--- src/rtl/pipe_ctrl_if.sv ---
// Pipeline control bus between the datapath and pipe_ctrl.
// Carries the hazard inputs (source/destination registers, opcodes,
// mispredict, memory busy) and returns stall/bubble controls, the sticky
// memory timeout flag and the stall/flush performance counters.
// master: pipeline datapath side; slave: the controller.
interface pipe_ctrl_if #(
  parameter int unsigned CNT_W = 16
);
  logic [4:0]       d_srcA;
  logic [4:0]       d_srcB;
  logic [5:0]       E_op;
  logic [4:0]       E_dstM;
  logic             e_mispredict;
  logic [5:0]       M_op;
  logic             m_busy;
  logic             F_stall;
  logic             D_stall;
  logic             E_stall;
  logic             M_stall;
  logic             D_bubble;
  logic             E_bubble;
  logic             W_bubble;
  logic             mem_timeout;
  logic [CNT_W-1:0] stall_cnt;
  logic [CNT_W-1:0] flush_cnt;

  modport master (
    output d_srcA, d_srcB, E_op, E_dstM, e_mispredict, M_op, m_busy,
    input  F_stall, D_stall, E_stall, M_stall, D_bubble, E_bubble, W_bubble,
    input  mem_timeout, stall_cnt, flush_cnt
  );

  modport slave (
    input  d_srcA, d_srcB, E_op, E_dstM, e_mispredict, M_op, m_busy,
    output F_stall, D_stall, E_stall, M_stall, D_bubble, E_bubble, W_bubble,
    output mem_timeout, stall_cnt, flush_cnt
  );
endinterface

--- src/rtl/pipe_ctrl.sv ---
// Five-stage pipeline hazard controller.
// Decodes memory-hold, mispredict and load-use hazards into zero-latency
// stall/bubble controls, tracks long memory waits with a RUN/MEM_WAIT/ERR
// FSM, and keeps saturating stall and flush counters.
// Ports: clk, reset (synchronous, active-high), bus (pipe_ctrl_if.slave).
module pipe_ctrl #(
  parameter int unsigned TIMEOUT = 255,
  parameter int unsigned CNT_W   = 16,
  parameter logic [5:0]  ILW     = 6'h23,
  parameter logic [5:0]  ISW     = 6'h2b
) (
  input  logic         clk,
  input  logic         reset,
  pipe_ctrl_if.slave   bus
);

  localparam int unsigned WAIT_W = (TIMEOUT < 1) ? 1 : $clog2(TIMEOUT + 1);

  typedef enum logic [1:0] {RUN, MEM_WAIT, ERR} state_t;

  state_t            state;
  state_t            nextState;
  logic [WAIT_W-1:0] waitCnt;
  logic [WAIT_W-1:0] nextWaitCnt;
  logic              setTimeout;
  logic              memHold;
  logic              loadUse;
  logic              flushCase;

  // Hazard decode
  always_comb begin
    memHold = ((bus.M_op == ILW) || (bus.M_op == ISW)) && bus.m_busy;
    loadUse = (bus.E_op == ILW) && (bus.E_dstM != 5'd0) &&
              ((bus.E_dstM == bus.d_srcA) || (bus.E_dstM == bus.d_srcB));
  end

  // State register
  always_ff @(posedge clk) begin
    if (reset) begin
      state   <= RUN;
      waitCnt <= '0;
    end else begin
      state   <= nextState;
      waitCnt <= nextWaitCnt;
    end
  end

  // Next-state logic; MEM_WAIT exits on m_busy alone, not on the opcode
  always_comb begin
    nextState   = state;
    nextWaitCnt = waitCnt;
    setTimeout  = 1'b0;
    case (state)
      RUN: begin
        if (memHold) begin
          nextState   = MEM_WAIT;
          nextWaitCnt = WAIT_W'(1);
        end
      end
      MEM_WAIT: begin
        if (!bus.m_busy) begin
          nextState   = RUN;
          nextWaitCnt = '0;
        end else if (waitCnt == WAIT_W'(TIMEOUT)) begin
          nextState  = ERR;
          setTimeout = 1'b1;
        end else begin
          nextWaitCnt = waitCnt + WAIT_W'(1);
        end
      end
      ERR:     nextState = ERR;
      default: nextState = RUN;
    endcase
  end

  // Control outputs, combinational for zero-cycle pipeline response
  always_comb begin
    bus.F_stall  = 1'b0;
    bus.D_stall  = 1'b0;
    bus.E_stall  = 1'b0;
    bus.M_stall  = 1'b0;
    bus.D_bubble = 1'b0;
    bus.E_bubble = 1'b0;
    bus.W_bubble = 1'b0;
    flushCase    = 1'b0;
    if (reset) begin
      // fill the pipeline with nops while reset is held
      bus.D_bubble = 1'b1;
      bus.E_bubble = 1'b1;
      bus.W_bubble = 1'b1;
    end else if (state == ERR || memHold) begin
      bus.F_stall  = 1'b1;
      bus.D_stall  = 1'b1;
      bus.E_stall  = 1'b1;
      bus.M_stall  = 1'b1;
      bus.W_bubble = 1'b1;
    end else if (bus.e_mispredict) begin
      bus.D_bubble = 1'b1;
      bus.E_bubble = 1'b1;
      flushCase    = 1'b1;
    end else if (loadUse) begin
      bus.F_stall  = 1'b1;
      bus.D_stall  = 1'b1;
      bus.E_bubble = 1'b1;
    end
  end

  // Sticky timeout flag and saturating performance counters
  always_ff @(posedge clk) begin
    if (reset) begin
      bus.mem_timeout <= 1'b0;
      bus.stall_cnt   <= '0;
      bus.flush_cnt   <= '0;
    end else begin
      if (setTimeout) begin
        bus.mem_timeout <= 1'b1;
      end
      if (bus.F_stall && (bus.stall_cnt != '1)) begin
        bus.stall_cnt <= bus.stall_cnt + CNT_W'(1);
      end
      if (flushCase && (bus.flush_cnt != '1)) begin
        bus.flush_cnt <= bus.flush_cnt + CNT_W'(1);
      end
    end
  end

endmodule

--- src/flat_wrapper.sv ---
// flat-port wrapper written by rule: the top's interface ports become plain ports
module pipe_ctrl_flat 
#(
  parameter int unsigned TIMEOUT = 255,
  parameter int unsigned CNT_W   = 16,
  parameter logic [5:0]  ILW     = 6'h23,
  parameter logic [5:0]  ISW     = 6'h2b
)
  (clk, reset, bus_d_srcA, bus_d_srcB, bus_E_op, bus_E_dstM, bus_e_mispredict, bus_M_op, bus_m_busy, bus_F_stall, bus_D_stall, bus_E_stall, bus_M_stall, bus_D_bubble, bus_E_bubble, bus_W_bubble, bus_mem_timeout, bus_stall_cnt, bus_flush_cnt);
  pipe_ctrl_if #(.CNT_W(CNT_W)) bus_i ();
  input  logic clk;
  input  logic reset;
  input wire logic [$bits(bus_i.d_srcA)-1:0] bus_d_srcA;
  input wire logic [$bits(bus_i.d_srcB)-1:0] bus_d_srcB;
  input wire logic [$bits(bus_i.E_op)-1:0] bus_E_op;
  input wire logic [$bits(bus_i.E_dstM)-1:0] bus_E_dstM;
  input wire logic [$bits(bus_i.e_mispredict)-1:0] bus_e_mispredict;
  input wire logic [$bits(bus_i.M_op)-1:0] bus_M_op;
  input wire logic [$bits(bus_i.m_busy)-1:0] bus_m_busy;
  output wire logic [$bits(bus_i.F_stall)-1:0] bus_F_stall;
  output wire logic [$bits(bus_i.D_stall)-1:0] bus_D_stall;
  output wire logic [$bits(bus_i.E_stall)-1:0] bus_E_stall;
  output wire logic [$bits(bus_i.M_stall)-1:0] bus_M_stall;
  output wire logic [$bits(bus_i.D_bubble)-1:0] bus_D_bubble;
  output wire logic [$bits(bus_i.E_bubble)-1:0] bus_E_bubble;
  output wire logic [$bits(bus_i.W_bubble)-1:0] bus_W_bubble;
  output wire logic [$bits(bus_i.mem_timeout)-1:0] bus_mem_timeout;
  output wire logic [$bits(bus_i.stall_cnt)-1:0] bus_stall_cnt;
  output wire logic [$bits(bus_i.flush_cnt)-1:0] bus_flush_cnt;
  assign bus_i.d_srcA = bus_d_srcA;
  assign bus_i.d_srcB = bus_d_srcB;
  assign bus_i.E_op = bus_E_op;
  assign bus_i.E_dstM = bus_E_dstM;
  assign bus_i.e_mispredict = bus_e_mispredict;
  assign bus_i.M_op = bus_M_op;
  assign bus_i.m_busy = bus_m_busy;
  assign bus_F_stall = bus_i.F_stall;
  assign bus_D_stall = bus_i.D_stall;
  assign bus_E_stall = bus_i.E_stall;
  assign bus_M_stall = bus_i.M_stall;
  assign bus_D_bubble = bus_i.D_bubble;
  assign bus_E_bubble = bus_i.E_bubble;
  assign bus_W_bubble = bus_i.W_bubble;
  assign bus_mem_timeout = bus_i.mem_timeout;
  assign bus_stall_cnt = bus_i.stall_cnt;
  assign bus_flush_cnt = bus_i.flush_cnt;
  pipe_ctrl #(.TIMEOUT(TIMEOUT), .CNT_W(CNT_W), .ILW(ILW), .ISW(ISW)) u_core (.clk(clk), .reset(reset), .bus(bus_i));
endmodule
--- config.mk ---
export PLATFORM = ihp-sg13g2
export DESIGN_NAME = pipe_ctrl_flat
export DESIGN_NICKNAME = d
export VERILOG_FILES = /design/src/rtl/pipe_ctrl_if.sv /design/src/rtl/pipe_ctrl.sv /design/src/flat_wrapper.sv
export SDC_FILE = /design/constraint.sdc
export NUM_CORES = 1
export LEC_CHECK = 0
export BUFFER_PORTS_ARGS = -buffer_cell sg13g2_buf_2
export CORE_MARGIN = 22
export CORE_UTILIZATION = 59
export CTS_BUF_LIST = sg13g2_buf_8
export DETAILED_ROUTE_END_ITERATION = 6
export PLACE_DENSITY = 0.87
export RECOVER_POWER = 100
export SLEW_MARGIN = 20
export SYNTH_ARGS = -nofsm -noshare
export SYNTH_HDL_FRONTEND = slang
export SYNTH_SLANG_ARGS = --single-unit
export TNS_END_PERCENT = 1
--- constraint.sdc ---
create_clock -name clk -period 2.61 [get_ports clk]
set_input_delay 0.1305 -clock clk [delete_from_list [all_inputs] [get_ports clk]]
set_output_delay 0.1305 -clock clk [all_outputs]
set_load 0.01 [all_outputs]
After elaboration in Yosys (flattened, before gate mapping)
Cells that the tools add are included.

word-level totals
  bits in registers = 43
  input port bits = 31
  output and inout bits = 40
  word-level logic and storage cells = 59

cells by class
  add/subtract/negate cells = 3
  equal/unequal tests = 13
  mux-type cells = 25
  reduce and logical (&&, ||, !) cells = 13

operators with widths
  operator                                               number
  adder 16 x 1 -> 16 bit, second input constant          2
  inequality test 16 bit, second input constant          2
  two-way mux 8 bit                                      3
  equality test 6 bit, second input constant             3
  two-way mux 1 bit                                      17
  case mux 8 bit (2 select lines)                        1
  equality test 5 bit                                    2
  adder 8 x 1 -> 8 bit, second input constant            1
  equality test 8 bit, second input constant             1
  two-way mux 2 bit                                      3
  case mux 2 bit (3 select lines)                        1
  logical AND 1 bit                                      5
  nonzero test 5 bit                                     1
  logical OR 1 bit                                       3
  inequality test 3 x 2 -> 1 bit, second input constant  1
  inequality test 3 bit, second input constant           1
  AND reduction 3 bit                                    1
  equality test 2 x 1 -> 1 bit, second input constant    1
  equality test 2 bit, second input constant             1
  logical NOT 2 bit                                      1
  inequality test 2 x 1 -> 1 bit, second input constant  1
  AND reduction 2 bit                                    1
  nonzero test 2 bit                                     1

Logic depth before layout (Yosys ltp)
Gate-level depths: netlist of run 1.

  depth after elaboration = 8
  gate-level depth with buffers = 9
  mapped depth without buffers = 6

Worst setup path after synthesis of run 1
No wires, ideal clock.

  path kind = input to output
  start = input port bus_M_op[1]
  end = output port bus_F_stall
  arrival = 1094 ps
  required time = 2480 ps
  setup slack = 1386 ps
  stages = 9
  buffers on the path = 4
  path through = nor2b_1 -> nand4_1 -> and2_1 -> buf_2 -> o21ai_1 -> buf_4 -> buf_4 -> and2_1 -> buf_1

on the way
  longest elaborated chain between the ends = 6
  elaborated cells between the ends (all ways) = 7

RTL lines
  item                                line                RTL
  from (decl)                         flat_wrapper.sv:18  input wire logic [$bits(bus_i.M_op)-1:0] bus_M_op;
  equality test 6 bit                 pipe_ctrl.sv:32     memHold = ((bus.M_op == ILW) || (bus.M_op == ISW)) && bus.m_busy;
  logical OR 1 bit (*)                pipe_ctrl.sv:32
  logical AND 1 bit (*)               pipe_ctrl.sv:32
  logical OR 1 bit (*)                pipe_ctrl.sv:91     end else if (state == ERR || memHold) begin
  two-way mux 1 bit (*) (2 in a row)  n/a
  to (decl)                           flat_wrapper.sv:20  output wire logic [$bits(bus_i.F_stall)-1:0] bus_F_stall;

Mark *: on every way between the ends. The rest lies on a longest branch, timed or not.

Worst setup path in the final report of run 1
  start = input port bus_m_busy
  end = register, netlist name u_core.bus.stall_cnt[14]

on the way
  longest elaborated chain between the ends = 5

RTL lines
  item               line                RTL
  from (decl)        flat_wrapper.sv:19  input wire logic [$bits(bus_i.m_busy)-1:0] bus_m_busy;
  logical AND 1 bit  pipe_ctrl.sv:32
  logical OR 1 bit   pipe_ctrl.sv:91
  two-way mux 1 bit  pipe_ctrl.sv:91
  two-way mux 1 bit  pipe_ctrl.sv:86     if (reset) begin
  logical AND 1 bit  pipe_ctrl.sv:118    if (bus.F_stall && (bus.stall_cnt != '1)) begin

No other way between the ends.
A chain may end at the register's enable or synchronous reset.

==> impl_metrics.env, run 1 <==
export IMPL_nets=454
export IMPL_clockBufferDepth=2
export IMPL_ys_warn_count=1
export IMPL_maxCapViolCount=0
export IMPL_cts_sinks=43
export IMPL_synthCells=302
export IMPL_leakagePower_nw=147
export IMPL_worstSetupStartpointType="input pin"
export IMPL_core_sq_um=7640
export IMPL_drt_first_pass_iters=4
export IMPL_ys_seq_area_share_pct=46.0
export IMPL_cpMostUsedCell="buf_1"
export IMPL_max_stage_delay_ps=220
export IMPL_finalClockSkew_ps=3.68
export IMPL_clockRootBuffer="buf_8"
export IMPL_nWellTaps=0
export IMPL_drv_fanout=0
export IMPL_ys_ff_latch=43
export IMPL_die_h_microns=132
export IMPL_fin_crit_sh_pct=54.5
export IMPL_gp_congestion=0.512
export IMPL_crit_path_cell_trace="buf_1 -> nor2b_1 -> nand4_1 -> and2_1 -> o21ai_1 -> buf_1 -> buf_1 -> nand2_1 -> a221oi_1"
export IMPL_cp_end_kind="flop"
export IMPL_grt_max_degree=9
export IMPL_setup_viol=0
export IMPL_hold_viol=0
export IMPL_hold_class="input pin to flop"
export IMPL_via_per_inst=5.49
export IMPL_antenna_found_initial=0
export IMPL_worstMarginPinSlew_ps=393
export IMPL_cp_arrival_ps=1460
export IMPL_num_antenna_cells=0
export IMPL_synth_area_sq_um=4580
export IMPL_clock_latency_ps=170
export IMPL_initialDrtViolationCount=87
export IMPL_vias=2338
export IMPL_wl_metal2_microns=5410
export IMPL_top_layer_used="Metal4"
export IMPL_critPathKind="input pin to flop"
export IMPL_start_util_pct=60.0
export IMPL_yosys_area_top_type_share_pct=46.0
export IMPL_tns_ps=0
export IMPL_crit_required_ps=2640
export IMPL_h_tree_depth=3
export IMPL_wl_metal3_microns=3390
export IMPL_overflow=0
export IMPL_drive_gt1_share_pct=8.92
export IMPL_postCtsHoldBufs=0
export IMPL_cts_tree="done"
export IMPL_cts_setup_buffers=0
export IMPL_yosys_top_cells_area="dfrbpq_1 46%, nor2_1 5.9%, a21oi_1 5.0%"
export IMPL_ios=71
export IMPL_grt_total_usage_pct=7.30
export IMPL_yosysUniqueCellTypes=28
export IMPL_numCtsBuffers=9
export IMPL_dp_hpwl_microns=7110
export IMPL_io_buffers=69
export IMPL_post_route_drc_count=0
export IMPL_drv_slew=0
export IMPL_ctsResizeCount=0
export IMPL_grt_pass1_wl_microns=14300
export IMPL_wl_metal4_microns=174
export IMPL_syn_to_final_growth_pct=23.3
export IMPL_fp_row_count=23
export IMPL_wl_microns=8980
export IMPL_power_density_nw_per_um2=246
export IMPL_status="finished clean"
export IMPL_yosysTopAreaCell="dfrbpq_1"
export IMPL_max_slew_margin_pct=84.3
export IMPL_utilization_pct=74.0
export IMPL_avgSynthCellArea_sq_um=15.2
export IMPL_ant_nets=0
export IMPL_period_needed_ps=1420
export IMPL_crit_fanout=8
export IMPL_avgRoutedWirePerCell_microns=21.1
export IMPL_die_width_microns=132
export IMPL_critPathSlowestCell="nand4_1"
export IMPL_fmaxAchievable_ghz=0.702
export IMPL_clk_pin_slew_worst_paths_ps=30
export IMPL_rsz0062_at_grt="false"
export IMPL_grt_pass1_vias=2266
export IMPL_peakVddDrop_mv=2.03
export IMPL_dieArea_sq_um=17500
worst paths after layout:
check / from / end / slack, ps / depth (start not counted)
max: bus_m_busy / u_core.bus.stall_cnt[14] / 1190 / 9
max reg2reg: u_core.state[0] / u_core.bus.flush_cnt[6] / 1210 / 7
min reg2reg: u_core.bus.mem_timeout / u_core.bus.mem_timeout / 300 / 2
min: reset / u_core.bus.flush_cnt[14] / 210 / 3
through the flow:
step	area (sq um)	hold WS [ps]	std cells	power, mW	setup slack (ps)
2_1_floorplan	4890	272	344	0.938	1390
3_5_place_dp	5490	294	412	0.966	1030
4_1_cts	5730	199	426	1.40	1210
5_1_grt	5650	208	426	1.43	1060
3_3_place_gp	5490	285	412	0.964	1120
6_report	5650	206	426	1.39	1190
worst max-delay path, delay by kind of cell:
kind | cells | cell delay (ps)
buf+inv | 3 | 480
simple gates | 4 | 600
compound gates | 2 | 250
routing by layer:
| metal | up-vias | global-route usage, % |
|---|---|---|
| Metal5 | - | 0 |
| Metal4 | 0 | 0 |
| Metal3 | 39 | 9.75 |
| Metal1 | 1269 | - |
| Metal2 | 1030 | 20.9 |
report_power, final:
group	switching (mW)	total [mW]	internal (mW)
combinational	0.0351	0.0609	0.0258
clock	0.174	0.433	0.259
sequential	0.00190	0.897	0.895
total	0.211	1.39	1.18
Yosys cell counts:
master and instances:
and3_1 2, nor2b_2 1, and2_1 12, buf_4 2, nor3_1 14, and4_1 9
nand2_1 14, nand2b_1 3, nand3_1 18, mux2_1 4, a22oi_1 1, tiehi 1
nand2_2 1, a21o_1 14, buf_1 9, nand4_1 12, xnor2_1 13, nor2_1 37
a221oi_1 3, nor2b_1 7, dfrbpq_1 43, buf_2 2, xor2_1 10, a21oi_1 25
nor4_1 7, o21ai_1 8, inv_1 28, or2_1 2
final cells by class:
type,count,area [sq um]
multi-input cells,217,2200
flip-flops and latches,43,2110
fillers,371,1990
repair buffers,81,639
tie cells,43,312
clock buffers,9,212
inverters,28,152
clock inverters,5,27.2
layout by cell type (no fill, tap or decap):
cell type and n:
a21o_1 14, a21oi_1 25, a221oi_1 3, a22oi_1 1, and2_1 12, and3_1 2
and4_1 9, buf_1 53, buf_2 28, buf_8 9, dfrbpq_1 43, inv_1 33
mux2_1 4, nand2_1 15, nand2b_1 3, nand3_1 18, nand4_1 12, nor2_1 37
nor2b_1 7, nor2b_2 1, nor3_1 14, nor4_1 7, o21ai_1 8, or2_1 2
tiehi 43, xnor2_1 13, xor2_1 10
logic make-up after synthesis:
family                    Yosys count  synth area share (%)
buffers and inverters              41                  5.78
DFF                                43                  46.0
and+or+nand+nor                   139                  27.6
AOI/OAI and AO/OA                  51                  11.6
other                               1                 0.158
muxes                               4                  1.58
xor gates and xnor gates           23                  7.29
registers in the layout (all words and copies together), names as in the netlist:
name                    count
u_core.bus.stall_cnt       16
u_core.bus.flush_cnt       16
u_core.state                2
u_core.waitCnt              8
u_core.bus.mem_timeout      1
(Power assumes the default switching activity.)
==> inputs of run 2 (changes only) <==
--- a/config.mk
+++ b/config.mk
@@ -5,12 +5,13 @@
 export SDC_FILE = /design/constraint.sdc
 export NUM_CORES = 1
 export LEC_CHECK = 0
+export ABC_AREA = 1
 export BUFFER_PORTS_ARGS = -buffer_cell sg13g2_buf_2
 export CORE_MARGIN = 22
-export CORE_UTILIZATION = 59
+export CORE_UTILIZATION = 55
 export CTS_BUF_LIST = sg13g2_buf_8
 export DETAILED_ROUTE_END_ITERATION = 6
-export PLACE_DENSITY = 0.87
+export PLACE_DENSITY = 0.82
 export RECOVER_POWER = 100
 export SLEW_MARGIN = 20
 export SYNTH_ARGS = -nofsm -noshare
==> constraint.sdc (replaced) <==
create_clock -name clk -period 1.4 [get_ports clk]
set_input_delay 0.07 -clock clk [delete_from_list [all_inputs] [get_ports clk]]
set_output_delay 0.07 -clock clk [all_outputs]
set_load 0.01 [all_outputs]
==> impl_metrics.env, run 2 <==
export IMPL_clk_pin_slew_worst_paths_ps=30
export IMPL_critPathBufInv=9
export IMPL_yosysTopAreaCell="dfrbpq_1"
export IMPL_nets=508
export IMPL_post_route_drc_count=0
export IMPL_critPathKind="flop to flop"
export IMPL_fmaxAchievable_ghz=0.674
export IMPL_synthCells=316
export IMPL_cpMostUsedCell="buf_1"
export IMPL_swShare_pct=16.6
export IMPL_crit_family="buffers and inverters"
export IMPL_overflow=0
export IMPL_setup_slack_ps=-84.4
export IMPL_num_antenna_cells=0
export IMPL_worstMarginPinSlew_ps=180
export IMPL_ys_seq_area_share_pct=47.5
export IMPL_max_stage_delay_ps=180
export IMPL_synth_area_sq_um=4430
export IMPL_netlist_top_cells_count="50 x nand2_1, 48 x inv_1, 43 x dfrbpq_1"
export IMPL_avgSynthCellArea_sq_um=14.0
export IMPL_yosys_top_cells_area="dfrbpq_1 48%, nand2_1 8.2%, a21oi_1 7.8%"
export IMPL_drt_first_pass_iters=4
export IMPL_syn_to_final_growth_pct=33.5
export IMPL_dp_hpwl_microns=7650
export IMPL_p_seq_share_pct=62.9
export IMPL_worstSetupStartpointType="flop"
export IMPL_fp_row_count=23
export IMPL_status="complete, but fails checks"
export IMPL_numCtsBuffers=9
export IMPL_cp_end_kind="flop"
export IMPL_design_area_sq_um=5920
export IMPL_cp_arrival_ps=1530
export IMPL_drv_slew=0
export IMPL_finalClockSkew_ps=2.62
export IMPL_drv_fanout=0
export IMPL_wl_metal2_microns=5830
export IMPL_internal_power_mw=2.25
export IMPL_start_util_pct=57.1
export IMPL_power_density_nw_per_um2=456
export IMPL_power_share_clock_pct=29.8
export IMPL_maxCapViolCount=0
export IMPL_peakVddDrop_mv=4.00
export IMPL_crit_fanout=2
export IMPL_clock_latency_ps=170
export IMPL_synthFlopType="dfrbpq_1"
export IMPL_grt_pass1_vias=2348
export IMPL_ios=71
export IMPL_ys_warn_count=1
export IMPL_reg_top3="u_core.bus.flush_cnt (16), u_core.bus.stall_cnt (16), u_core.waitCnt (8)"
export IMPL_leakagePower_nw=144
export IMPL_clockRootBuffer="buf_8"
export IMPL_hold_viol=0
export IMPL_antenna_found_initial=0
export IMPL_avgRoutedWirePerCell_microns=19.7
export IMPL_ant_nets=0
export IMPL_postCtsHoldBufs=0
export IMPL_h_tree_depth=3
export IMPL_dieArea_sq_um=17900
export IMPL_dpl_cell_area_sq_um=5560
export IMPL_io_buffers=69
export IMPL_vias=2425
export IMPL_ys_ff_latch=43
export IMPL_via_per_inst=5.05
export IMPL_final_cell_mix="62 x buf_1, 54 x buf_2, 52 x inv_1"
export IMPL_drive_gt1_share_pct=19.6
export IMPL_die_width_microns=134
export IMPL_core_sq_um=7760
export IMPL_pwr_share_comb_pct=7.3
export IMPL_wl_microns=9460
export IMPL_die_h_microns=134
export IMPL_yosysMostFrequentCell="nand2_1"
export IMPL_setup_viol=15
export IMPL_grt_pass1_wl_microns=14900
export IMPL_initialDrtViolationCount=116
export IMPL_wl_metal3_microns=3360
export IMPL_period_needed_ps=1480
export IMPL_tns_ps=-634
export IMPL_p_sw_uw=447
export IMPL_critPathSlowestCell="dfrbpq_1"
export IMPL_grt_max_degree=9
export IMPL_clockBufferDepth=2
export IMPL_yosys_area_top_type_share_pct=47.5
export IMPL_max_slew_margin_pct=92.8
export IMPL_layout_commonest_cell="buf_1"
export IMPL_cts_sinks=43
export IMPL_crit_required_ps=1450
export IMPL_fin_crit_sh_pct=106
export IMPL_wl_metal4_microns=271
export IMPL_nWellTaps=0
export IMPL_rsz0062_at_grt="true"
export IMPL_grt_total_usage_pct=7.49
export IMPL_hold_class="input pin to flop"
export IMPL_crit_path_cell_trace="inv_1 -> nor3_2 -> nand4_1 -> buf_1 -> buf_1 -> buf_1 -> buf_1 -> buf_1 -> buf_1 -> buf_1 -> buf_1 -> nor2_2 -> nand2_1 -> nand2_1 -> nor2b_1"
export IMPL_violations="setup timing"
export IMPL_gp_congestion=0.503
export IMPL_yosysUniqueCellTypes=26
export IMPL_cts_tree="done"
run 2: repair_timing:
action	in CTS	in global routing
setup endpoints to repair	19	40
gates resized for setup	5	20
setup buffers	8	1
pin swaps	2	2
run 2: cells by family after synthesis:
| family | count (synthesis) | synth area share, % |
|---|---|---|
| simple gates | 149 | 28.3 |
| buf+inv | 58 | 8.47 |
| compound gates | 51 | 10.9 |
| flops | 43 | 47.5 |
| xor+xnor | 14 | 4.58 |
| other cells | 1 | 0.164 |
run 2: path summary, 6_finish.rpt:
check                       endpoint  slack [ps]  cells after the start                     from
max          u_core.bus.stall_cnt[7]         -80                     15  u_core.bus.stall_cnt[2]
min                u_core.waitCnt[0]         140                      3               bus_m_busy
max reg2reg  u_core.bus.stall_cnt[7]         -80                     15  u_core.bus.stall_cnt[2]
min reg2reg   u_core.bus.mem_timeout         300                      2   u_core.bus.mem_timeout
run 2: worst register-to-register path: stages, from the launching register on:
cell and delay (ps):
dfrbpq_1 180, inv_1 50, nor3_2 110, nand4_1 140, buf_1 100, buf_1 60, buf_1 70, buf_1 70
buf_1 60, buf_1 60, buf_1 60, buf_1 70, nor2_2 60, nand2_1 110, nand2_1 60, nor2b_1 100
run 2: area by class of cell:
class,count,area (sq um)
flip-flops and latches,43,2110
multi-input cells,214,2020
fillers,353,1850
repair buffers,118,969
tie cells,43,312
inverters,48,263
clock buffers,9,212
clock inverters,5,27.2
run 2: per-layer routing:
metal | vias up | part of all wire, % | GRT usage, %
Metal5 | - | 0 | 0
Metal4 | 0 | 2.9 | 0
Metal1 | 1338 | - | -
Metal3 | 59 | 35 | 9.68
Metal2 | 1028 | 62 | 21.9
run 2: power by group through the flow:
stage	combinational [mW]	sequential, mW	clock (mW)
after CTS	0.190	1.69	0.819
after global placement	0.182	1.71	0
after global routing	0.221	1.70	0.861
after floorplan	0.115	1.71	0
final	0.197	1.70	0.803
after detailed placement	0.189	1.71	0
run 2: through the flow:
stage	power [mW]	instances	setup WS (ps)	hold WS, ps	utilization (%)
floorplan	1.82	358	-74.0	221	-
detailed placement	1.90	457	-72.0	283	71.6
finish	2.70	480	-84.4	136	76.2
global route	2.78	480	-201	145	76.2
global placement	1.89	457	27.3	279	71.6
CTS	2.70	479	-47.1	135	75.6
==> inputs of run 3 (changes only) <==
--- a/config.mk
+++ b/config.mk
@@ -13,6 +13,7 @@
 export DETAILED_ROUTE_END_ITERATION = 6
 export PLACE_DENSITY = 0.82
 export RECOVER_POWER = 100
+export REMOVE_ABC_BUFFERS = 1
 export SLEW_MARGIN = 20
 export SYNTH_ARGS = -nofsm -noshare
 export SYNTH_HDL_FRONTEND = slang
==> impl_metrics.env, run 3 (synthesis results as in run 2) <==
export IMPL_cpMostUsedCell="nor3_2"
export IMPL_dieArea_sq_um=17900
export IMPL_fin_crit_sh_pct=112
export IMPL_use_metal2_pct=22.0
export IMPL_antenna_found_initial=0
export IMPL_wl_microns=9650
export IMPL_fmaxAchievable_ghz=0.640
export IMPL_rsz0062_at_grt="true"
export IMPL_gp_congestion=0.495
export IMPL_drv_fanout=0
export IMPL_place_inst=453
export IMPL_avgRoutedWirePerCell_microns=20.4
export IMPL_cp_end_kind="flop"
export IMPL_p_seq_share_pct=62.9
export IMPL_crit_fanout=7
export IMPL_num_antenna_cells=0
export IMPL_busiest_layer="Metal2"
export IMPL_reg_top3="u_core.bus.flush_cnt (16), u_core.bus.stall_cnt (16), u_core.waitCnt (8)"
export IMPL_final_cell_mix="66 x buf_1, 50 x inv_1, 43 x buf_2, 43 x tiehi, 39 x nand2_1"
export IMPL_grt_total_usage_pct=7.44
export IMPL_ios=71
export IMPL_clock_latency_ps=170
export IMPL_critPathKind="flop to flop"
export IMPL_peakVddDrop_mv=3.81
export IMPL_pre_cts_ws_ps=-93.4
export IMPL_nets=500
export IMPL_metal3_usage_pct=9.26
export IMPL_crit_required_ps=1460
export IMPL_crit_path_cell_trace="nand2_2 -> nor3_2 -> nand4_1 -> nor3_2 -> nand3_1 -> nor3_2 -> nand3_1 -> buf_2 -> buf_1 -> a21oi_2 -> nor2_1"
export IMPL_dp_hpwl_microns=7750
export IMPL_clk_pin_slew_worst_paths_ps=30
export IMPL_power_density_nw_per_um2=461
export IMPL_setup_slack_ps=-162
export IMPL_grt_max_degree=9
export IMPL_design_area_sq_um=5860
export IMPL_p_sw_uw=446
export IMPL_violations="setup timing"
export IMPL_status="complete, but fails checks"
export IMPL_drive_gt1_share_pct=19.3
export IMPL_io_buffers=69
export IMPL_fp_row_count=23
export IMPL_leakagePower_nw=141
export IMPL_finalClockSkew_ps=3.84
export IMPL_grt_pass1_wl_microns=14700
export IMPL_initialDrtViolationCount=180
export IMPL_numCtsBuffers=9
export IMPL_via_per_inst=5.21
export IMPL_syn_to_final_growth_pct=32.1
export IMPL_layout_commonest_cell="buf_1"
export IMPL_drv_slew=0
export IMPL_crit_family="simple AND/OR/NAND/NOR gates"
export IMPL_core_sq_um=7760
export IMPL_maxCapViolCount=0
export IMPL_nWellTaps=0
export IMPL_worstSetupStartpointType="flop"
export IMPL_cts_tree="done"
export IMPL_power_share_clock_pct=29.7
export IMPL_layout_cells_non_filler=472
export IMPL_setup_viol=16
export IMPL_hold_viol=0
export IMPL_vias=2457
export IMPL_max_stage_delay_ps=190
export IMPL_grt_metal4_usage_pct=0.213
export IMPL_max_slew_margin_pct=92.0
export IMPL_swShare_pct=16.5
export IMPL_hold_class="input pin to flop"
export IMPL_period_needed_ps=1560
export IMPL_postCtsHoldBufs=0
export IMPL_start_util_pct=57.1
export IMPL_ant_nets=0
export IMPL_pwr_share_comb_pct=7.4
export IMPL_dpl_cell_area_sq_um=5520
export IMPL_critPathBufInv=2
export IMPL_grt_pass1_vias=2346
export IMPL_h_tree_depth=3
export IMPL_internal_power_mw=2.25
export IMPL_cts_sinks=43
export IMPL_die_width_microns=134
export IMPL_critPathSlowestCell="nand3_1"
export IMPL_cp_arrival_ps=1620
export IMPL_worstMarginPinSlew_ps=201
export IMPL_post_route_drc_count=0
export IMPL_clockBufferDepth=2
export IMPL_clockRootBuffer="buf_8"
export IMPL_die_h_microns=134
export IMPL_drt_first_pass_iters=4
export IMPL_overflow=0
run 3: cell count changes in the layout (fill, tap and decap cells not counted), sizes merged:
cell  before  now
buf      127  119
run 3: power groups by stage:
stage	registers [mW]	clock network (mW)	logic (mW)
3_3_place_gp	1.71	0	0.185
3_5_place_dp	1.71	0	0.190
5_1_grt	1.70	0.868	0.221
2_1_floorplan	1.71	0	0.106
4_1_cts	1.69	0.823	0.193
6_report	1.70	0.801	0.199
run 3: per-stage QoR:
stage | TNS [ps] | utilization (%) | hold WS, ps | total power, mW
after global routing | -4360 | 75.4 | 84.3 | 2.79
after CTS | -874 | 74.6 | 76.1 | 2.71
after floorplan | -4270 | - | 123 | 1.81
final | -1910 | 75.4 | 84.1 | 2.70
after detailed placement | -1250 | 71.2 | 262 | 1.90
after global placement | 0 | 71.2 | 265 | 1.89
run 3: final timing paths:
kind	slack (ps)	startpoint	endpoint	depth (start not counted)
max	-160	u_core.bus.stall_cnt[1]	u_core.bus.stall_cnt[0]	11
min	80	reset	u_core.state[0]	2
max reg2reg	-160	u_core.bus.stall_cnt[1]	u_core.bus.stall_cnt[0]	11
min reg2reg	300	u_core.waitCnt[5]	u_core.waitCnt[5]	2
run 3: per-layer routing:
metal | vias up | wire, microns | share of wire (%)
Metal1 | 1327 | - | -
Metal2 | 1034 | 5720 | 59
Metal3 | 96 | 3280 | 34
Metal4 | 0 | 654 | 6.8
Metal5 | - | 0 | 0
run 3: what timing repair did:
item	in CTS	in global routing
pin swaps	0	7
setup buffers	0	5
endpoints found under the setup margin	22	40
gates resized for setup	9	23
gates cloned	0	0
run 3: final cells by class:
| type | count | area (sq um) |
|---|---|---|
| clock buffers | 9 | 212 |
| clock inverters | 5 | 27.2 |
| fillers | 391 | 1910 |
| inverters | 48 | 267 |
| multi-input cells | 214 | 2040 |
| flip-flops and latches | 43 | 2120 |
| tie cells | 43 | 312 |
| repair buffers | 110 | 884 |
